**src/rtl/pwm_pkg.sv**
```systemverilog
// Shared definitions for the PWM output stage.
//   pwm_state_t : timebase FSM encoding (IDLE = 1'b0, RUN = 1'b1)
//   PWM_CNT_W   : width of the PWM period counter
//   PWM_CNT_MAX : last counter value before wrap
//   DUTY_FULL   : duty value that means "always high"
package pwm_pkg;

    typedef enum logic {
        IDLE = 1'b0,
        RUN  = 1'b1
    } pwm_state_t;

    localparam int                   PWM_CNT_W   = 8;
    localparam logic [PWM_CNT_W-1:0] PWM_CNT_MAX = 8'hFF;
    localparam logic [PWM_CNT_W-1:0] DUTY_FULL   = 8'hFF;

endpackage

```
**src/rtl/pwm_timebase.sv**
```systemverilog
// PWM timebase: prescaler, 8-bit period counter, IDLE/RUN FSM and the
// period-aligned duty shadow register.
//
// state | meaning
// ------+-----------------------------------------------------------
// IDLE  | no pin in PWM mode; prescaler/cnt held at 0, duty tracked
// RUN   | counting; duty shadow reloaded only at the period wrap
//
// Ports:
//   clk, rst_n     : clock, synchronous active-low reset
//   en_pwm_any     : at least one pin selects PWM mode
//   pwm_duty_cycle : requested duty (unshadowed)
//   cnt            : current PWM counter value
//   duty_shadow    : duty value in effect for the current period
//   period_start   : one-clk pulse aligned with the first cnt==0 cycle
module pwm_timebase
    import pwm_pkg::*;
#(
    parameter int CLK_DIV = 13
) (
    input  logic                 clk,
    input  logic                 rst_n,
    input  logic                 en_pwm_any,
    input  logic [PWM_CNT_W-1:0] pwm_duty_cycle,
    output logic [PWM_CNT_W-1:0] cnt,
    output logic [PWM_CNT_W-1:0] duty_shadow,
    output logic                 period_start
);

    localparam int                 PRESC_W    = $clog2(CLK_DIV + 1);
    localparam logic [PRESC_W-1:0] PRESC_LAST = PRESC_W'(CLK_DIV - 1);

    pwm_state_t         state;
    pwm_state_t         state_nxt;
    logic [PRESC_W-1:0] presc;
    logic               tick;
    logic               wrap;

    // State register
    always_ff @(posedge clk) begin
        if (!rst_n) begin
            state <= IDLE;
        end else begin
            state <= state_nxt;
        end
    end

    // Next-state logic
    always_comb begin
        state_nxt = state;
        case (state)
            IDLE:    if (en_pwm_any)  state_nxt = RUN;
            RUN:     if (!en_pwm_any) state_nxt = IDLE;
            default: state_nxt = IDLE;
        endcase
    end

    // Output / decode logic. The prescaler sits at 0 in IDLE, which would
    // look like a tick when CLK_DIV==1, so tick is qualified with RUN.
    always_comb begin
        tick = 1'b0;
        wrap = 1'b0;
        if (state == RUN) begin
            tick = (presc == PRESC_LAST);
            wrap = tick && (cnt == PWM_CNT_MAX);
        end
    end

    // Datapath registers
    always_ff @(posedge clk) begin
        if (!rst_n) begin
            presc        <= '0;
            cnt          <= '0;
            duty_shadow  <= '0;
            period_start <= 1'b0;
        end else begin
            // Depends only on pre-edge state, so it still pulses when
            // PWM mode is dropped on the wrap edge.
            period_start <= wrap;
            if (state == IDLE) begin
                presc       <= '0;
                cnt         <= '0;
                duty_shadow <= pwm_duty_cycle;
            end else begin
                if (wrap) begin
                    duty_shadow <= pwm_duty_cycle;
                end
                if (!en_pwm_any) begin
                    presc <= '0;
                    cnt   <= '0;
                end else if (tick) begin
                    presc <= '0;
                    cnt   <= cnt + PWM_CNT_W'(1);
                end else begin
                    presc <= presc + PRESC_W'(1);
                end
            end
        end
    end

endmodule

```
**src/rtl/pwm_output_stage.sv**
```systemverilog
// PWM output stage: drives 16 user pins from the SPI register outputs.
// Each pin is low (output disabled), static high (enabled, not PWM) or
// follows the shared PWM waveform. Pin drive is registered.
//
// Ports:
//   clk, rst_n          : clock, synchronous active-low reset
//   en_reg_out_7_0/15_8 : output enables, pins 7..0 / 15..8
//   en_reg_pwm_7_0/15_8 : PWM-mode selects, pins 7..0 / 15..8
//   pwm_duty_cycle      : requested duty 0x00..0xFF
//   out                 : pin drive, bit i = pin i
//   period_start        : one-clk pulse at each PWM period wrap
module pwm_output_stage
    import pwm_pkg::*;
#(
    parameter int CLK_DIV = 13
) (
    input  logic        clk,
    input  logic        rst_n,
    input  logic [7:0]  en_reg_out_7_0,
    input  logic [7:0]  en_reg_out_15_8,
    input  logic [7:0]  en_reg_pwm_7_0,
    input  logic [7:0]  en_reg_pwm_15_8,
    input  logic [7:0]  pwm_duty_cycle,
    output logic [15:0] out,
    output logic        period_start
);

    logic [15:0]          en_out;
    logic [15:0]          en_pwm;
    logic [PWM_CNT_W-1:0] cnt;
    logic [PWM_CNT_W-1:0] duty_shadow;
    logic                 pwm_level;
    logic [15:0]          out_nxt;

    assign en_out = {en_reg_out_15_8, en_reg_out_7_0};
    assign en_pwm = {en_reg_pwm_15_8, en_reg_pwm_7_0};

    pwm_timebase #(
        .CLK_DIV (CLK_DIV)
    ) u_timebase (
        .clk            (clk),
        .rst_n          (rst_n),
        .en_pwm_any     (|en_pwm),
        .pwm_duty_cycle (pwm_duty_cycle),
        .cnt            (cnt),
        .duty_shadow    (duty_shadow),
        .period_start   (period_start)
    );

    // Full-scale duty is forced high so 0xFF means 100%, not 255/256.
    assign pwm_level = (duty_shadow == DUTY_FULL) || (cnt < duty_shadow);

    always_comb begin
        out_nxt = en_out & (~en_pwm | {16{pwm_level}});
    end

    always_ff @(posedge clk) begin
        if (!rst_n) begin
            out <= 16'h0000;
        end else begin
            out <= out_nxt;
        end
    end

endmodule
```
**config.mk**
```make
export PLATFORM = asap7
export DESIGN_NAME = pwm_output_stage
export DESIGN_NICKNAME = d
export VERILOG_FILES = /design/src/rtl/pwm_pkg.sv /design/src/rtl/pwm_timebase.sv /design/src/rtl/pwm_output_stage.sv
export SDC_FILE = /design/constraint.sdc
export NUM_CORES = 1
export LEC_CHECK = 0
export BUFFER_PORTS_ARGS = -buffer_cell BUFx4_ASAP7_75t_R
export CORE_MARGIN = 1
export CORE_UTILIZATION = 25
export CORNER = TC
export CTS_CLUSTER_DIAMETER = 40
export DETAILED_ROUTE_END_ITERATION = 10
export GPL_TIMING_DRIVEN = 0
export PLACE_DENSITY = 0.45
export SYNTH_ARGS = -nofsm -noshare
export SYNTH_HDL_FRONTEND = slang
export SYNTH_SLANG_ARGS = --single-unit
```
**constraint.sdc**
```tcl
# times in ps, capacitances in fF
create_clock -name clk -period 400 [get_ports clk]
set_input_delay 20 -clock clk [delete_from_list [all_inputs] [get_ports clk]]
set_output_delay 20 -clock clk [all_outputs]
set_load 2 [all_outputs]
```
==> results of run 1 <==
[critical path, cell delays in order (launching register included)]
cell,delay [ps]
DFFHQNx1,77
INVx2,11
OR5x1,50
BUFx6f,24
OR5x1,51
BUFx6f,24
NAND2x2,21
OA211x2,32
[cells in the final DEF (no fill, tap or decap), types with 2 or more instances in the layout]
cell / instances
XOR2x2: 5
INVx1: 48
BUFx2: 10
INVx2: 2
OAI21x1: 4
DFFHQNx1: 38
OR4x1: 7
OR5x1: 4
AND2x2: 3
AO21x1: 8
OR3x1: 8
NAND2x1: 3
XNOR2x2: 2
OA211x2: 27
BUFx4: 58
BUFx6f: 2
AND3x1: 8
[final cells by class]
class	instances	share of cell area, %
well taps	72	6.41
flip-flops and latches	38	33.8
multi-input cells	92	31.5
clock buffers	6	1.47
inverters	50	6.76
plain buffers	6	1.78
repair buffers	59	18.3
[power by group through the flow]
| stage | Sequential, mW | Combinational (mW) | Clock [mW] |
|---|---|---|---|
| after detailed placement | 0.124 | 0.0370 | 0 |
| after floorplan | 0.123 | 0.0184 | 0 |
| after global routing | 0.119 | 0.0387 | 0.0570 |
| after global placement | 0.124 | 0.0370 | 0 |
| final | 0.119 | 0.0368 | 0.0526 |
| after CTS | 0.119 | 0.0371 | 0.0541 |
[registers in the layout, summed over array words and instances (netlist names)]
register and cells:
u_timebase.cnt 8, u_timebase.period_start 1, u_timebase.presc 4, out 16
u_timebase.duty_shadow 8, u_timebase.state 1
[logic make-up (layout without fill, tap and decap cells)]
logic type / count (synthesis) / after routing / share of synthesized area [%]
adders and majority gates: 1 / 1 / 0.542
DFF: 38 / 38 / 45.8
and+or+nand+nor: 39 / 39 / 15.8
buffers and inverters: 56 / 121 / 11.6
xor gates and xnor gates: 7 / 7 / 4.64
AOI/OAI and AO/OA: 45 / 45 / 21.7
[worst max path at each step]
stage                        start                        end  cells past startpoint
2_1_floorplan  u_timebase.presc[0]  u_timebase.duty_shadow[0]                      7
3_3_place_gp   u_timebase.presc[0]  u_timebase.duty_shadow[5]                      7
3_5_place_dp   u_timebase.presc[0]  u_timebase.duty_shadow[5]                      7
4_1_cts        u_timebase.presc[0]  u_timebase.duty_shadow[5]                      7
5_1_grt        u_timebase.presc[0]  u_timebase.duty_shadow[5]                      7
6_report       u_timebase.presc[0]  u_timebase.duty_shadow[6]                      7
[metrics by stage]
step | power, mW | util [%] | setup slack, ps
floorplan | 0.142 | - | 112
global placement | 0.161 | 33.9 | 96.8
detailed placement | 0.161 | 33.9 | 97.1
CTS | 0.210 | 34.4 | 95.2
global route | 0.215 | 34.5 | 82.7
finish | 0.208 | 34.5 | 92.1
[routing by layer]
metal | routed length, um | vias up | part of all wire, % | track usage, %
M1 | - | 756 | - | -
M2 | 194 | 901 | 37 | 9.54
M3 | 230 | 91 | 44 | 8.67
M4 | 32 | 64 | 6.2 | 1.72
M5 | 60 | 2 | 12 | 3.67
M6 | 0 | 0 | 0 | 0
M7 | 0 | - | 0 | 0
[repair_timing]
action                    CTS  global route
hold endpoints to repair    0             1
hold buffers                0             1
resized for setup           0             0
==> results.sh, run 1 <==
export IMPL_reg2reg_depth=7
export IMPL_holdPathEnd="out[1]"
export IMPL_cts_tree="built"
export IMPL_cts_buffers=5
export IMPL_ys_warn_count=1
export IMPL_first_iter_violations=36
export IMPL_comb_power_share_pct=17.7
export IMPL_grt_pass1_wl_um=822
export IMPL_nets=294
export IMPL_seq_power_share_pct=57.1
export IMPL_fin_worst_skew_ps=5.08
export IMPL_status="finished clean"
export IMPL_io_pin_count=59
export IMPL_cts_path_max_buffers=2
export IMPL_hold_ws_ps=4.96
export IMPL_worstPathMaxFanout=10
export IMPL_vias=1814
export IMPL_timing_rr_start="u_timebase.presc[0]"
export IMPL_areaGrowthSynthToFinish_pct=35.4
export IMPL_setup_viol=0
export IMPL_coreArea_um2=95.0
export IMPL_peakVddDrop_mv=1.58
export IMPL_post_cts_setup_buffer_count=0
export IMPL_ys_async_sr_fraction_pct=0
export IMPL_fmax_ghz=3.25
export IMPL_die_x_um=11.8
export IMPL_p_sw_share_pct=24.6
export IMPL_seq_area_um2=11.1
export IMPL_hold_viol=0
export IMPL_via_per_inst=5.62
export IMPL_drive_gt1_share_pct=47.4
export IMPL_syn_nets=228
export IMPL_path_clk_slew_ps=35
export IMPL_gp_congestion=0.523
export IMPL_grt_overflow_total=0
export IMPL_start_util_pct=25.5
export IMPL_reg2reg_to="u_timebase.duty_shadow[6]"
export IMPL_finalSetupTns_ps=0
export IMPL_p_per_area_nw_per_um2=6350
export IMPL_clk_insertion_delay_late_ps=53
export IMPL_ant_nets=0
export IMPL_drc=0
export IMPL_slew_headroom_pct=81.7
export IMPL_place_area_um2=32.2
export IMPL_dp_cells=316
export IMPL_layout_cells_non_filler=323
export IMPL_cts_sinks=38
export IMPL_rsz0062_at_grt="false"
export IMPL_fin_crit_sh_pct=77.0
export IMPL_dp_hpwl_um=417
export IMPL_yosys_area_top_type="DFFHQNx1"
export IMPL_grt_usage_pct=4.75
export IMPL_arrival_ps=348
export IMPL_fp_dieH_um=11.8
export IMPL_wl_um=519
export IMPL_syn_avg_cell_area_um2=0.130
export IMPL_yosysMostFrequentCell="INVx1"
export IMPL_hp_class="input pin to flip-flop"
export IMPL_start_kind="flip-flop"
export IMPL_ys_seq_area_share_pct=45.8
export IMPL_rows=36
export IMPL_r2r_slack_ps=92
export IMPL_clockRootBuffer="BUFx2"
export IMPL_synthTopCellsByCount="INVx1, DFFHQNx1, OA211x2"
export IMPL_path_class="flip-flop to flip-flop"
export IMPL_worstMarginPinSlew_ps=58.4
export IMPL_grt_pass1_vias=1820
export IMPL_ys_types=29
export IMPL_multiInputGateArea_um2=10.3
export IMPL_p_int_mw=0.157
export IMPL_grt_max_degree=11
export IMPL_diodes=0
export IMPL_ys_flop_type="DFFHQNx1"
export IMPL_hold_depth=2
export IMPL_post_route_min_period_ps=308
export IMPL_clkPwrFrac_pct=25.3
export IMPL_io_buffers=58
export IMPL_netlist_instances=186
export IMPL_htreeDepth=2
export IMPL_drv_slew=0
export IMPL_switching_power_mw=0.0513
export IMPL_synth_seq_cells=38
export IMPL_synth_area_um2=24.2
export IMPL_drtPass1Iterations=3
export IMPL_die_area_um2=140
export IMPL_maxCapViolCount=0
export IMPL_crit_path_end_kind="flip-flop"
export IMPL_hp_start="en_reg_out_7_0[1]"
export IMPL_netlist_top_cells_area="DFFHQNx1, OA211x2, INVx1"
export IMPL_worst_endpoint_required_ps=441
export IMPL_wl_per_cell_um=1.61
export IMPL_final_area_um2=32.8
export IMPL_fill_cells=503
export IMPL_synth_top_area_share_pct=45.8
export IMPL_p_leak_nw=28.9
No activity file was read; power rests on OpenSTA's default activity.
==> inputs of run 2 (changes only) <==
==> constraint.sdc (replaced) <==
# times in ps, capacitances in fF
create_clock -name clk -period 320 [get_ports clk]
set_input_delay 16 -clock clk [delete_from_list [all_inputs] [get_ports clk]]
set_output_delay 16 -clock clk [all_outputs]
set_load 2 [all_outputs]
==> run 2 against run 1 <==
  * Non-clock buffer count up 31
  * First-iteration DRC count unchanged
  * Count of clock-buffer cells in the layout unchanged
  * Critical path type unchanged
  * Hold slack worse by 0.95 ps
  * Worst setup slack worse by 83 ps
  * Maximum frequency down 0.94%
  * Global-route usage up 0.061 points
  * Largest cell class unchanged
  * Critical path depth unchanged
  * Wire length up 2.7%
==> results.sh, run 2 (same netlist as run 1, synthesis figures left out) <==
export IMPL_clk_insertion_delay_late_ps=53
export IMPL_largest_reg_flops=16
export IMPL_htreeDepth=2
export IMPL_setup_viol=0
export IMPL_worstPathMaxFanout=10
export IMPL_largestRegisters="out x16, u_timebase.cnt x8, u_timebase.duty_shadow x8"
export IMPL_grt_pass1_vias=1884
export IMPL_p_int_mw=0.201
export IMPL_grt_usage_pct=4.81
export IMPL_m2_length_um=197
export IMPL_finalSetupTns_ps=0
export IMPL_path_buf_inv=2
export IMPL_cp_slowest_cell="DFFHQNx1"
export IMPL_clockRootBuffer="BUFx2"
export IMPL_post_cts_resized=0
export IMPL_die_area_um2=140
export IMPL_fin_worst_skew_ps=4.75
export IMPL_seq_power_share_pct=55.5
export IMPL_first_iter_violations=36
export IMPL_areaGrowthSynthToFinish_pct=44.8
export IMPL_fin_crit_sh_pct=97.1
export IMPL_p_sw_share_pct=24.8
export IMPL_io_buffers=58
export IMPL_timing_rr_start="u_timebase.cnt[7]"
export IMPL_cts_tree="built"
export IMPL_gp_congestion=0.523
export IMPL_vias=1951
export IMPL_rsz0062_at_grt="false"
export IMPL_drtPass1Iterations=3
export IMPL_cts_path_max_buffers=2
export IMPL_dp_hpwl_um=417
export IMPL_clkPwrFrac_pct=24.8
export IMPL_cts_buffers=5
export IMPL_total_power_mw=0.268
export IMPL_diodes=0
export IMPL_maxCapViolCount=0
export IMPL_io_pin_count=59
export IMPL_path_class="flip-flop to flip-flop"
export IMPL_peakVddDrop_mv=2.02
export IMPL_slew_headroom_pct=81.7
export IMPL_crit_family="compound AO/OA/AOI/OAI gates"
export IMPL_grt_overflow_total=0
export IMPL_layout_common_cells="BUFx4, INVx1, BUFx2, DFFHQNx1, OA211x2"
export IMPL_die_x_um=11.8
export IMPL_max_stage_delay_ps=77
export IMPL_crit_path_end_kind="flip-flop"
export IMPL_dr_wl_m4_um=32
export IMPL_layout_commonest_cell="BUFx4"
export IMPL_drive_gt1_share_pct=53.2
export IMPL_drc=0
export IMPL_rows=36
export IMPL_p_leak_nw=31.2
export IMPL_hp_start="rst_n"
export IMPL_dr_wl_m3_um=243
export IMPL_post_route_min_period_ps=311
export IMPL_fp_dieH_um=11.8
export IMPL_wl_um=533
export IMPL_switching_power_mw=0.0665
export IMPL_fmax_ghz=3.22
export IMPL_drv_slew=0
export IMPL_cts_hold_repair_buffers=11
export IMPL_comb_power_share_pct=19.7
export IMPL_crit_start="u_timebase.cnt[7]"
export IMPL_grt_max_degree=11
export IMPL_grt_pass1_wl_um=835
export IMPL_path_cells="XOR2x2 -> AO211x2 -> OR3x1 -> OA211x2 -> BUFx2 -> OA211x2 -> BUFx2"
export IMPL_wl_per_cell_um=1.51
export IMPL_hp_class="input pin to flip-flop"
export IMPL_start_util_pct=25.5
export IMPL_coreArea_um2=95.0
export IMPL_nets=325
export IMPL_hold_viol=0
export IMPL_via_per_inst=5.51
export IMPL_top_register="out"
export IMPL_worst_endpoint_required_ps=374
export IMPL_post_cts_setup_buffer_count=0
export IMPL_p_per_area_nw_per_um2=7640
export IMPL_start_kind="flip-flop"
export IMPL_path_clk_slew_ps=33
export IMPL_worstMarginPinSlew_ps=58.5
export IMPL_status="finished clean"
export IMPL_arrival_ps=365
export IMPL_cts_sinks=38
export IMPL_final_util_pct=36.9
export IMPL_ant_nets=0
run 2: changes by cell type in the layout (fill, tap and decap cells not counted), sizes merged:
| cell | change |
|---|---|
| BUF | +31 |
run 2: layer usage:
metal | track usage [%] | share of wire, % | up-vias
M3 | 8.85 | 46 | 91
M7 | 0 | 0 | -
M1 | - | - | 818
M5 | 3.73 | 11 | 2
M4 | 1.72 | 6.0 | 68
M2 | 9.59 | 37 | 972
M6 | 0 | 0 | 0
run 2: power groups by stage:
stage	logic, mW	registers [mW]	clock network [mW]
floorplan	0.0231	0.154	0
global placement	0.0463	0.155	0
global route	0.0554	0.149	0.0712
detailed placement	0.0462	0.154	0
finish	0.0527	0.149	0.0665
CTS	0.0488	0.149	0.0677
run 2: cell type report:
| class | instances | area, um2 |
|---|---|---|
| Fill cell | 504 | 60.0 |
| Multi-Input combinational cell | 92 | 10.3 |
| Clock buffer | 6 | 0.481 |
| Buffer | 6 | 0.583 |
| Inverter | 50 | 2.22 |
| Timing Repair Buffer | 90 | 8.25 |
| Tap cell | 72 | 2.10 |
| Sequential cell | 38 | 11.1 |
run 2: path summary, 6_finish.rpt:
path | to | slack [ps] | depth (start not counted)
min | u_timebase.period_start | 4 | 4
max reg2reg | out[2] | 9 | 7
min reg2reg | u_timebase.presc[2] | 70 | 2
max | out[2] | 9 | 7
run 2: worst reg2reg max path: cells and delay by family (launching register included):
kind | cells | stage delay, ps
xor gates and xnor gates | 1 | 40
AOI/OAI and AO/OA | 3 | 111
DFF | 1 | 77
and+or+nand+nor | 1 | 28
buffers and inverters | 2 | 56
run 2: per-stage QoR:
step | hold WS [ps] | worst slack (ps) | cells | area, um2
final | 4.01 | 9.24 | 354 | 35.0
after global routing | 3.39 | 0.166 | 354 | 35.0
after CTS | 0.103 | 8.38 | 333 | 33.5
after detailed placement | 61.0 | 17.1 | 316 | 32.2
after global placement | 60.8 | 16.8 | 316 | 32.2
after floorplan | 29.0 | 32.2 | 186 | 24.2
==> inputs of run 3 (changes only) <==
--- a/config.mk
+++ b/config.mk
@@ -6,6 +6,7 @@
 export NUM_CORES = 1
 export LEC_CHECK = 0
 export BUFFER_PORTS_ARGS = -buffer_cell BUFx4_ASAP7_75t_R
+export CORE_ASPECT_RATIO = 0.5
 export CORE_MARGIN = 1
 export CORE_UTILIZATION = 25
 export CORNER = TC
==> run 3 against run 2 <==
  * Non-clock buffer count is 5 lower
  * Clock power rose by 17%
  * Global-route usage barely moved
  * Utilization is 0.40 points lower
  * Critical path depth is the same
  * Die area is 1.7% higher
  * Combinational power is 2% lower
  * Final cell count down 7.6%
  * Final area is 2.5% lower
  * Sequential cell count unchanged
  * Count of clock-buffer cells in the layout is the same
  * Power rose by 4.3%
==> results.sh, run 3 (same netlist as run 1, synthesis figures left out) <==
export IMPL_status="finished clean"
export IMPL_fin_crit_sh_pct=97.4
export IMPL_cts_path_max_buffers=2
export IMPL_drc=0
export IMPL_crit_end="out[1]"
export IMPL_largest_reg_flops=16
export IMPL_dr_wl_m3_um=238
export IMPL_layout_common_cells="BUFx4, INVx1, DFFHQNx1, BUFx2, OA211x2"
export IMPL_final_area_um2=34.2
export IMPL_nets=320
export IMPL_layout_commonest_cell="BUFx4"
export IMPL_reg2reg_to="out[1]"
export IMPL_grt_overflow_total=0
export IMPL_gp_congestion=0.540
export IMPL_hp_class="input pin to flip-flop"
export IMPL_die_x_um=15.9
export IMPL_largestRegisters="out x16, u_timebase.cnt x8, u_timebase.duty_shadow x8"
export IMPL_io_pin_count=59
export IMPL_path_class="flip-flop to flip-flop"
export IMPL_path_cells="XOR2x2 -> AO211x2 -> OR3x1 -> OA211x2 -> BUFx2 -> OA211x2 -> BUFx2"
export IMPL_worstPathMaxFanout=10
export IMPL_dp_cells=294
export IMPL_diodes=0
export IMPL_crit_start="u_timebase.cnt[7]"
export IMPL_peakVddDrop_mv=1.94
export IMPL_fmax_ghz=3.21
export IMPL_first_iter_violations=37
export IMPL_post_route_min_period_ps=312
export IMPL_io_buffers=58
export IMPL_clockRootBuffer="BUFx4"
export IMPL_coreArea_um2=93.7
export IMPL_cts_sinks=38
export IMPL_worst_endpoint_required_ps=373
export IMPL_top_register="out"
export IMPL_cts_tree="built"
export IMPL_finalSetupTns_ps=0
export IMPL_dr_wl_m4_um=36
export IMPL_hold_ws_ps=2.58
export IMPL_cp_slowest_cell="DFFHQNx1"
export IMPL_start_util_pct=25.8
export IMPL_setup_viol=0
export IMPL_path_clk_slew_ps=22
export IMPL_r2r_slack_ps=8
export IMPL_drtPass1Iterations=4
export IMPL_fp_dieH_um=8.96
export IMPL_drive_gt1_share_pct=52.3
export IMPL_via_per_inst=5.96
export IMPL_wl_um=547
export IMPL_rsz0062_at_grt="false"
export IMPL_maxCapViolCount=0
export IMPL_fin_worst_skew_ps=2.72
export IMPL_path_depth=7
export IMPL_crit_path_end_kind="flip-flop"
export IMPL_start_kind="flip-flop"
export IMPL_crit_family="compound AO/OA/AOI/OAI gates"
export IMPL_m2_length_um=216
export IMPL_timing_rr_start="u_timebase.cnt[7]"
export IMPL_max_stage_delay_ps=74
export IMPL_htreeDepth=2
export IMPL_clk_insertion_delay_late_ps=55
export IMPL_cts_buffers=5
export IMPL_total_power_mw=0.279
export IMPL_path_buf_inv=2
export IMPL_fill_cells=473
export IMPL_areaGrowthSynthToFinish_pct=41.2
export IMPL_die_area_um2=143
export IMPL_slew_headroom_pct=81.7
export IMPL_p_per_area_nw_per_um2=8170
export IMPL_ant_nets=0
export IMPL_drv_slew=0
export IMPL_rows=25
export IMPL_wl_per_cell_um=1.67
export IMPL_hold_viol=0
export IMPL_layout_cells_non_filler=327
export IMPL_grt_pass1_wl_um=832
export IMPL_p_leak_nw=31.1
export IMPL_dp_hpwl_um=419
export IMPL_post_cts_resized=0
export IMPL_grt_max_degree=11
export IMPL_grt_usage_pct=4.79
export IMPL_place_area_um2=31.6
export IMPL_vias=1949
export IMPL_reg2reg_depth=7
export IMPL_grt_pass1_vias=1850
export IMPL_worstMarginPinSlew_ps=58.5
export IMPL_arrival_ps=365
==> run 3: cell count changes in the layout (fill, tap and decap cells not counted), sizes merged <==
cell	change
BUF	-5
==> run 3: metrics by stage <==
stage                     utilization [%]  setup WS [ps]
after global routing                 36.5           3.03
after detailed placement             33.7           17.7
final                                36.5           8.38
after floorplan                         -           32.2
after global placement               33.7           18.6
after CTS                            34.5           21.0
==> run 3: report_power, final <==
part / internal [mW] / leakage [nW] / total (mW) / switching, mW
Sequential: 0.145 / 8.54 / 0.149 / 0.00372
Clock: 0.0341 / 0.733 / 0.0780 / 0.0439
Combinational: 0.0336 / 21.8 / 0.0519 / 0.0183
==> run 3: how the worst min path moves through the flow <==
stage | startpoint | end | slack [ps] | cells past startpoint
2_1_floorplan | rst_n | u_timebase.period_start | 29 | 3
3_3_place_gp | en_reg_out_15_8[3] | out[11] | 61 | 2
3_5_place_dp | en_reg_out_15_8[0] | out[8] | 61 | 2
4_1_cts | en_reg_out_15_8[0] | out[8] | 0.2 | 2
5_1_grt | en_reg_pwm_15_8[3] | out[11] | 0.1 | 3
6_report | en_reg_pwm_15_8[3] | out[11] | 3 | 3
==> run 3: layout make-up <==
class | instances | area, um2 | share of cell area [%]
Buffer | 6 | 0.583 | 1.71
Clock buffer | 6 | 0.627 | 1.83
Inverter | 50 | 2.22 | 6.48
Multi-Input combinational cell | 92 | 10.3 | 30.2
Sequential cell | 38 | 11.1 | 32.4
Tap cell | 50 | 1.46 | 4.27
Timing Repair Buffer | 85 | 7.89 | 23.1
==> run 3: worst min-delay path, delay by kind of cell <==
| family | cells | cell delay [ps] |
|---|---|---|
| AO/OA/AOI/OAI | 1 | 30 |
| buffers and inverters | 2 | 26 |
==> run 3: what timing repair did <==
action                    4_1_cts  5_1_grt
hold endpoints to repair        1       16
setup buffers                   0        0
hold buffers                    1       26
==> run 3: metal layers <==
metal	up-vias	share of wire, %	global-route usage (%)
M2	992	39	10.0
M3	93	44	8.10
M5	0	10	3.52
M7	-	0	0
M6	0	0	0
M1	808	-	-
M4	56	6.6	2.14
